$ cat src/rtl/decim4x.sv
// Second-order CIC decimator (R=4, M=1) with a 22-bit internal path and an 18-bit output.
// The integrators run at the input rate (clken4x). The comb and output stage run once per four input samples.
module decim4x #(
   parameter int ROUND = 1
) (
   input  logic               clock,
   input  logic               reset,
   input  logic               clken4x,
   input  logic               sync,
   input  logic signed [17:0] xkin,
   output logic signed [17:0] ykout,
   output logic               ykvalid
);

   localparam int W = 22;

   logic [1:0]          phase_q, phase_d;
   logic signed [W-1:0] i1_q, i1_d;
   logic signed [W-1:0] i2_q, i2_d;
   logic signed [W-1:0] i2d_q, i2d_d;
   logic signed [W-1:0] c1_q, c1_d;
   logic signed [W-1:0] c1d_q, c1d_d;
   logic signed [W-1:0] c2_q, c2_d;
   logic signed [17:0]  ykout_q, ykout_d;
   logic                ykvalid_q, ykvalid_d;
   logic                dec;
   logic signed [W-1:0] c2_rnd;

   always_comb begin
      // NOTE: every output gets its hold value first, so no path through this block can infer a latch.
      phase_d   = phase_q;
      i1_d      = i1_q;
      i2_d      = i2_q;
      i2d_d     = i2d_q;
      c1_d      = c1_q;
      c1d_d     = c1d_q;
      c2_d      = c2_q;
      ykout_d   = ykout_q;
      dec       = clken4x && (phase_q == 2'd3) && !sync;
      ykvalid_d = dec;
      c2_rnd    = (ROUND != 0) ? c2_q + 22'sd8 : c2_q;

      // Integrator wrap-around is harmless: the modular comb differences cancel it.
      if (clken4x) begin
         i1_d    = i1_q + {{(W-18){xkin[17]}}, xkin};
         i2_d    = i2_q + i1_q;
         phase_d = sync ? 2'd0 : phase_q + 2'd1;
      end

      if (dec) begin
         c1_d    = i2_q - i2d_q;
         i2d_d   = i2_q;
         c2_d    = c1_q - c1d_q;
         c1d_d   = c1_q;
         ykout_d = 18'(c2_rnd >>> 4);
      end
   end

   // NOTE: registers update with non-blocking assignments, so every _q reads its pre-edge value.
   always_ff @(posedge clock) begin
      if (reset) begin
         phase_q   <= '0;
         i1_q      <= '0;
         i2_q      <= '0;
         i2d_q     <= '0;
         c1_q      <= '0;
         c1d_q     <= '0;
         c2_q      <= '0;
         ykout_q   <= '0;
         ykvalid_q <= 1'b0;
      end else begin
         phase_q   <= phase_d;
         i1_q      <= i1_d;
         i2_q      <= i2_d;
         i2d_q     <= i2d_d;
         c1_q      <= c1_d;
         c1d_q     <= c1d_d;
         c2_q      <= c2_d;
         ykout_q   <= ykout_d;
         ykvalid_q <= ykvalid_d;
      end
   end

   assign ykout   = ykout_q;
   assign ykvalid = ykvalid_q;

endmodule

$ cat config.mk
export PLATFORM = ihp-sg13g2
export DESIGN_NAME = decim4x
export DESIGN_NICKNAME = d
export VERILOG_FILES = /design/src/rtl/decim4x.sv
export SDC_FILE = /design/constraint.sdc
export NUM_CORES = 1
export LEC_CHECK = 0
export ABC_AREA = 1
export BUFFER_PORTS_ARGS = -buffer_cell sg13g2_buf_2
export CAP_MARGIN = 20
export CORE_MARGIN = 20
export CORE_UTILIZATION = 65
export CTS_CLUSTER_SIZE = 5
export DETAILED_ROUTE_END_ITERATION = 16
export GPL_TIMING_DRIVEN = 0
export HOLD_SLACK_MARGIN = 0.15
export PLACE_DENSITY = 0.95
export SLEW_MARGIN = 25
export SYNTH_ARGS = -nofsm -noshare
export SYNTH_HDL_FRONTEND = slang
export SYNTH_SLANG_ARGS = --single-unit
$ cat constraint.sdc
create_clock -name clock -period 2.98 [get_ports clock]
set_input_delay 0 -clock clock [delete_from_list [all_inputs] [get_ports clock]]
set_output_delay 0 -clock clock [all_outputs]
set_load 0.1 [all_outputs]
Yosys cells after proc, flatten, opt, wreduce, memory -nomap -nowiden
Cells that the tools add are included.
{"block": "totals", "in_bits": 22, "wordCells": 20, "reg_bits": 153}
{"block": "classes", "mux": 1, "n_reduce_logical": 3, "n_eq_ne": 1, "addsub": 6}
{"operator": "adder 22 bit", "count": 2}
{"operator": "subtractor 22 bit", "count": 2}
{"operator": "adder 22 x 5 -> 22 bit, second input constant", "count": 1}
{"operator": "adder 2 x 1 -> 2 bit, second input constant", "count": 1}
{"operator": "equality test 2 bit, second input constant", "count": 1}
{"operator": "logical AND 1 bit", "count": 2}
{"operator": "two-way mux 2 bit", "count": 1}
{"operator": "zero test 1 bit", "count": 1}

Depth between registers and ports, before layout
Gate-level depths: netlist of the first run.
{"block": "logic_depth", "depth_word": 3, "mapped_depth": 28}

Worst setup path after synthesis of the first run
No wires, ideal clock.
{"block": "synth_timing", "kind": "register to register", "startpoint": "register i1_q[0]", "endpoint": "register i2_q[21]", "t_arrival_ns": 1.762, "stages_incl_launch_ff": 26, "slack_ns": 1.094, "setup_time_ns": 0.124, "cell_sequence": "dfrbpq_1 nand2_1 o21ai_1 nand2_2 nand2_2 nand2_1 nand2b_2 nand3_1 nand2b_2 nand3_1 nand2_2 nand3_1 nand2_2 nand3_1 nand2_2 nand2_1 nand2_2 nand2_1 nand2_2 nand2_1 nand2_2 nand2_1 nand2_1 nand2_1 xnor2_1 a21oi_1"}
{"block": "synth_via", "elab_chain_cells": 1}
{"item": "from (decl)", "line_no": "18", "source": "logic signed [W-1:0] i1_q, i1_d;"}
{"item": "from (signal assigned)", "line_no": "73", "source": "i1_q <= i1_d;"}
{"item": "adder 22 bit", "line_no": "46", "source": "i2_d = i2_q + i1_q;"}
{"item": "to (signal assigned)", "line_no": "74", "source": "i2_q <= i2_d;"}
{"item": "to (decl)", "line_no": "19", "source": "logic signed [W-1:0] i2_q, i2_d;"}
Every way passes these cells.
A chain may end at the register's enable or synchronous reset.

Final worst setup path of the first run
{"block": "layout_timing", "startpoint": "register i1_q[0]", "endpoint": "register i1_q[16]"}
{"block": "layout_via", "elab_chain_cells": 1}
{"item": "adder 22 bit", "line_no": "45", "source": "i1_d = i1_q + {{(W-18){xkin[17]}}, xkin};"}
Every way passes these cells.

==> results of run 1 <==
==> cells by family (layout without fill, tap and decap cells) <==
family | count (synthesis) | after routing
compound gates | 332 | 332
xor+xnor | 91 | 91
buf+inv | 217 | 401
flops | 150 | 150
other cells | 1 | 150
simple gates | 526 | 526
==> metrics by stage <==
| step | instance area, sq um | power (mW) | instances | util |
|---|---|---|---|---|
| 5_1_grt | 21400 | 6.06 | 1650 | 0.825 |
| 6_report | 21400 | 5.89 | 1650 | 0.825 |
| 4_1_cts | 21400 | 5.85 | 1648 | 0.825 |
| 3_5_place_dp | 19200 | 3.45 | 1549 | 0.739 |
| 2_1_floorplan | 18500 | 3.32 | 1466 | - |
| 3_3_place_gp | 18900 | 3.41 | 1504 | 0.727 |
==> layout make-up <==
class                      instances  share of cell area
inverter                         158              0.0402
clock buffer                      49              0.0701
clock inverter                    10             0.00254
buffer                            59              0.0263
multi-input combinational        949               0.405
tie                              150              0.0508
sequential                       150               0.343
timing repair buffer             125              0.0624
==> synth_stat cells, types with 3 or more instances <==
| master | number | share of area |
|---|---|---|
| inv_1 | 157 | 0.049 |
| nand2_1 | 230 | 0.096 |
| nor2_1 | 119 | 0.049 |
| dfrbpq_1 | 150 | 0.42 |
| nand2b_2 | 5 | 0.0042 |
| nor2b_1 | 22 | 0.011 |
| a21oi_1 | 168 | 0.087 |
| nand3_1 | 40 | 0.021 |
| a22oi_1 | 23 | 0.014 |
| nor2_2 | 10 | 0.0062 |
| buf_1 | 50 | 0.021 |
| nor3_1 | 6 | 0.0031 |
| nand2_2 | 42 | 0.026 |
| and2_1 | 6 | 0.0031 |
| xnor2_1 | 64 | 0.053 |
| o21ai_1 | 137 | 0.071 |
| xor2_1 | 27 | 0.022 |
| nand2b_1 | 34 | 0.018 |
| or2_1 | 3 | 0.0016 |
| buf_8 | 5 | 0.0068 |
| nand3b_1 | 3 | 0.0022 |
==> report_power, final <==
group          total, mW  internal, mW  switching (mW)
Combinational      0.709         0.288           0.421
Sequential          2.85          2.81          0.0434
Clock               2.34          1.60           0.736
Total               5.89          4.69            1.20
==> per-layer routing <==
layer   vias up  routed length (um)  global-route usage
Metal1     4851                   -                   -
Metal2     4513               20100               0.353
Metal3      787               14300               0.163
Metal4       22                6090              0.0305
Metal5        -                 111                   0
==> timing repair <==
action / CTS / global route
hold endpoints to repair: 43 / 0
hold buffers: 40 / 0
endpoints found under the setup margin: 0 / 0
==> how the worst min path moves through the flow <==
stage	from	to	slack, ns	cells after the start
after global routing	reset	i2_q[0]	0.19	3
after CTS	xkin[4]	i1_q[7]	0.16	8
after floorplan	reset	i1_q[0]	0.06	1
after global placement	reset	i1_q[0]	0.18	2
after detailed placement	reset	i2_q[0]	0.20	2
final	reset	i2_q[0]	0.21	3
==> sequential cells by signal, summed over array words and instances, names as in the netlist <==
signal / cells
c2_q: 19
i1_q: 22
i2_q: 22
ykout: 18
ykvalid: 1
phase_q: 2
c1_q: 22
i2d_q: 22
c1d_q: 22
==> worst max-delay path, stage by stage (launching register included) <==
cell,delay [ns]
dfrbpq_1,0.24
nand2_2,0.10
o21ai_1,0.18
nand2_2,0.08
nand2_2,0.06
nand2_2,0.05
nand2_2,0.05
nand2_1,0.09
nand2_1,0.10
nand3b_1,0.18
nand2b_2,0.07
nand3b_1,0.15
nand2b_2,0.06
nand3_1,0.14
nand2_2,0.06
nand3_1,0.12
nand2_2,0.08
nand2_1,0.07
nand2_2,0.04
dlygate4sd3_1,0.38
xor2_1,0.12
a21oi_1,0.07
==> results.py, run 1 <==
metrics = {
    "routing": {
        "drtPass1Iterations": 4,
        "drt-total-wl_mm": 40.6,
        "drtIter0Drc": 807,
        "drc_errors": 0,
        "antenna_left": 0,
        "vias": 10200,
        "routedWlPerCell_um": 24.6,
        "viasPerCell": 6.17,
    },
    "floorplan": {
        "taps": 0,
        "initial_core_util": 0.672,
        "core_sq_um": 26000,
        "fp.dieW_um": 204,
        "die_h_um": 204,
        "io_pins": 41,
        "die_area_sq_um": 41600,
        "rows": 42,
    },
    "sta": {
        "drv_fanout": 1,
        "hold_viol": 0,
        "tns_ns": 0,
        "rsz0062_at_grt": "false",
        "fin_crit_ns": 2.60,
        "setup_viol": 0,
        "maxSlewViolCount": 0,
        "worstMarginPinSlew_ns": 0.341,
        "max_freq_mhz": 384,
        "fin_crit_sh": 0.874,
        "layout_setup_ws_ns": 0.376,
        "whs_ns": 0.208,
        "relSlewSlack": 0.864,
        "clock_skew_ns": 0.00575,
    },
    "yosys": {
        "ys.flop_type": "dfrbpq_1",
        "synth.area.mux_share": 0,
        "avgSynthCellArea_sq_um": 13.3,
        "seq_area_frac_synth": 0.421,
        "synthSimpleGateAreaFrac": 0.246,
        "synth_comb_area_leader": "simple AND/OR/NAND/NOR gates",
        "syn_inst": 1317,
        "synth.distinct_cells": 33,
        "yosys.area_share.xor_xnor": 0.0756,
        "ys.warnings.count": 1,
        "synth_compound_area_frac": 0.176,
        "synth_area_sq_um": 17500,
        "ys_seq_elements": 150,
    },
    "final_layout": {
        "area.sequential_sq_um": 7350,
        "multi_input_area_sq_um": 8680,
        "final_cell_mix": "230 x nand2_1, 168 x a21oi_1, 167 x inv_1",
        "diodes": 0,
        "syn_to_final_growth_pct": 22.8,
        "final_common_cell": "nand2_1",
        "nets": 1664,
        "final.fill_count": 923,
        "drive_gt1_frac": 0.0958,
    },
    "critical_path": {
        "timing_worst_setup_path_type": "reg -> reg",
        "reg2reg_from": "i1_q[0]",
        "worstPathRequired_ns": 3.23,
        "ff2ff_path_depth": 21,
        "arrival_ns": 2.85,
        "start_kind": "flop",
        "crit_end": "i1_q[16]",
        "worst-path-max-fanout": 5,
        "r2r_setup_slack_ns": 0.38,
        "crit_start": "i1_q[0]",
        "cp-end-kind": "flop",
        "r2r-end": "i1_q[16]",
    },
    "grt": {
        "grt_pass1_wl_mm": 63.6,
        "grt_usage": 0.130,
        "antenna_found_initial": 0,
        "grt_overflow": 0,
        "grt_pass1_vias": 9639,
        "grt_max_degree": 17,
    },
    "placement": {
        "place_congestion": 0.508,
        "dp_hpwl_mm": 26.2,
        "place_worst_setup_slack_ns": 0.822,
        "port_buffers": 38,
    },
    "clocking": {
        "cts_tree": "built",
        "post_cts.repair.setup_buffers": 0,
        "cts_root_buf": "buf_8",
        "clock_sinks": 150,
        "clk_pin_slew_ns": 0.03,
        "clockBufferDepth": 3,
        "cts_made_buffers": 49,
        "cts_resized": 0,
        "h-tree-depth": 5,
        "worstSkewPairLatency_ns": 0.37,
    },
    "status": {
        "violations": "fanout limit",
        "status": "finished, violations left",
    },
    "pwr": {
        "powerDensity_nw_per_um2": 275,
        "p_leak_nw": 458,
        "ir_drop_mv": 6.69,
    },
    "hold_path": {
        "hp-class": "in -> reg",
    },
    "job": {
        "cap_violations": 0,
    },
}
(Power assumes the default switching activity.)
==> run 2: changes to the inputs <==
--- a/config.mk
+++ b/config.mk
@@ -9,12 +9,12 @@
 export BUFFER_PORTS_ARGS = -buffer_cell sg13g2_buf_2
 export CAP_MARGIN = 20
 export CORE_MARGIN = 20
-export CORE_UTILIZATION = 65
+export CORE_UTILIZATION = 50
 export CTS_CLUSTER_SIZE = 5
 export DETAILED_ROUTE_END_ITERATION = 16
 export GPL_TIMING_DRIVEN = 0
 export HOLD_SLACK_MARGIN = 0.15
-export PLACE_DENSITY = 0.95
+export PLACE_DENSITY = 0.79
 export SLEW_MARGIN = 25
 export SYNTH_ARGS = -nofsm -noshare
 export SYNTH_HDL_FRONTEND = slang
==> run 2 against run 1 <==
Net effect: the run still ends with fanout limit unresolved; count of clock-buffer cells in the layout unchanged; maximum frequency up 4.0%; clock skew up 0.0043 ns; flip-flop and latch count unchanged; utilization down 19 points; worst hold slack better by 0.022 ns; combinational power down 6.9%; cell count about the same; setup slack better by 0.10 ns; register-to-register slack better by 0.10 ns; largest cell class unchanged.
==> results.py, run 2 (same netlist as run 1, synthesis figures left out) <==
metrics = {
    "floorplan": {
        "io_pins": 41,
        "initial_core_util": 0.515,
        "core_sq_um": 33900,
        "die_area_sq_um": 51500,
        "taps": 0,
        "rows": 48,
        "die_h_um": 227,
        "fp.dieW_um": 227,
    },
    "routing": {
        "vias": 9113,
        "drtIter0Drc": 422,
        "drt-total-wl_mm": 34.6,
        "drc_errors": 0,
        "wl_metal3_mm": 13.3,
        "drtPass1Iterations": 5,
        "antenna_left": 0,
        "viasPerCell": 5.52,
        "route.metal4.wl_mm": 1.66,
        "drt-metal2-wl_mm": 19.6,
        "routedWlPerCell_um": 21.0,
    },
    "clocking": {
        "cts_made_buffers": 49,
        "h-tree-depth": 5,
        "cts_resized": 0,
        "clockBufferDepth": 3,
        "clk_pin_slew_ns": 0.03,
        "worstSkewPairLatency_ns": 0.38,
        "cts_root_buf": "buf_8",
        "post_cts.repair.setup_buffers": 0,
        "clock_sinks": 150,
        "cts_tree": "built",
        "cts_hold_buf": 41,
    },
    "critical_path": {
        "cp-end-kind": "flop",
        "max_stage_delay_ns": 0.40,
        "reg2reg_from": "i1_q[0]",
        "timing_worst_setup_path_type": "reg -> reg",
        "start_kind": "flop",
        "worstPathRequired_ns": 3.23,
        "ff2ff_path_depth": 17,
        "cp_cell_sequence": "nand2_2 > o21ai_1 > nand2_2 > nand2_2 > nand2_2 > nand2_2 > nand2_1 > nand2_1 > nand3b_1 > nand2b_2 > nand2_1 > dlygate4sd3_1 > nand2_1 > dlygate4sd3_1 > nand2_1 > dlygate4sd3_1 > a21oi_1",
        "slowest_stage": "dlygate4sd3_1",
        "r2r-end": "i1_q[8]",
        "r2r_setup_slack_ns": 0.48,
        "arrival_ns": 2.75,
        "worst-path-max-fanout": 5,
    },
    "final_layout": {
        "drive_gt1_frac": 0.0957,
        "nets": 1665,
        "final_common_cell": "nand2_1",
        "final_cell_mix": "230 x nand2_1, 168 x a21oi_1, 167 x inv_1",
        "diodes": 0,
        "syn_to_final_growth_pct": 22.9,
    },
    "pwr": {
        "p_leak_nw": 904,
        "clkPwrFrac": 0.397,
        "p_int_mw": 4.69,
        "pwr-share-comb": 0.113,
        "p_sw_frac": 0.194,
        "powerDensity_nw_per_um2": 271,
        "pwr-share-seq": 0.489,
        "p_switching_mw": 1.13,
        "ir_drop_mv": 9.40,
    },
    "sta": {
        "fin_crit_sh": 0.840,
        "max_freq_mhz": 399,
        "setup_viol": 0,
        "maxSlewViolCount": 0,
        "worstMarginPinSlew_ns": 0.346,
        "whs_ns": 0.229,
        "hold_viol": 0,
        "rsz0062_at_grt": "false",
        "clock_skew_ns": 0.0100,
        "fin_crit_ns": 2.50,
        "relSlewSlack": 0.862,
        "tns_ns": 0,
        "drv_fanout": 1,
    },
    "grt": {
        "grt_pass1_wl_mm": 54.7,
        "antenna_found_initial": 0,
        "grt_max_degree": 17,
        "grt_usage": 0.0902,
        "grt_pass1_vias": 8652,
        "grt_overflow": 0,
    },
    "placement": {
        "dp_hpwl_mm": 26.5,
        "place_congestion": 0.499,
        "port_buffers": 38,
    },
    "status": {
        "violations": "fanout limit",
        "status": "finished, violations left",
    },
    "hold_path": {
        "hp-class": "in -> reg",
        "min_to": "ykvalid",
        "holdPathStages": 3,
        "min_from": "reset",
    },
    "job": {
        "cap_violations": 0,
    },
}
==> run 2: cell types whose count changed in the layout (fill, tap and decap cells not counted) <==
cell	before	now
dlygate4sd3_1	40	41
==> run 2: power groups by stage <==
stage          sequential (mW)  combinational (mW)  clock [mW]
4_1_cts                   2.84               0.645        2.33
3_3_place_gp              2.86               0.553           0
6_report                  2.85               0.660        2.31
5_1_grt                   2.85               0.735        2.43
3_5_place_dp              2.87               0.582           0
2_1_floorplan             2.86               0.465           0
==> run 2: final cells by class <==
cell class | instances | area [sq um]
buffer | 59 | 564
sequential | 150 | 7350
tie | 150 | 1090
clock inverter | 10 | 54.4
multi-input combinational | 949 | 8680
timing repair buffer | 126 | 1360
fill | 1769 | 12400
inverter | 158 | 862
clock buffer | 49 | 1500
==> run 2: critical path, delay by kind of cell (launching register included) <==
kind	cells	cell delay [ns]
buffers and inverters	3	1.15
DFF	1	0.23
and+or+nand+nor	12	0.78
AOI/OAI and AO/OA	2	0.23
==> run 2: per-layer routing <==
layer | part of all wire | global-route usage
Metal5 | 0.00020 | 0
Metal4 | 0.048 | 0.00257
Metal3 | 0.38 | 0.127
Metal2 | 0.57 | 0.245
==> run 2: worst max path at each step <==
stage	endpoint	from	slack (ns)	cells past startpoint
after floorplan	i2_q[21]	i1_q[0]	1.09	25
after global placement	i2_q[21]	i2_q[0]	0.88	25
after detailed placement	i1_q[20]	i1_q[0]	0.83	25
after CTS	i1_q[12]	i1_q[0]	0.53	19
after global routing	i1_q[12]	i1_q[0]	0.32	19
final	i1_q[8]	i1_q[0]	0.48	17
==> run 2: per-stage QoR <==
stage	setup slack (ns)	cells	util	total power [mW]	area [sq um]
3_5_place_dp	0.829	1551	0.568	3.45	19200
2_1_floorplan	1.09	1466	-	3.32	18500
6_report	0.476	1651	0.633	5.82	21500
5_1_grt	0.320	1651	0.633	6.02	21500
4_1_cts	0.535	1651	0.633	5.82	21500
3_3_place_gp	0.877	1504	0.558	3.42	18900
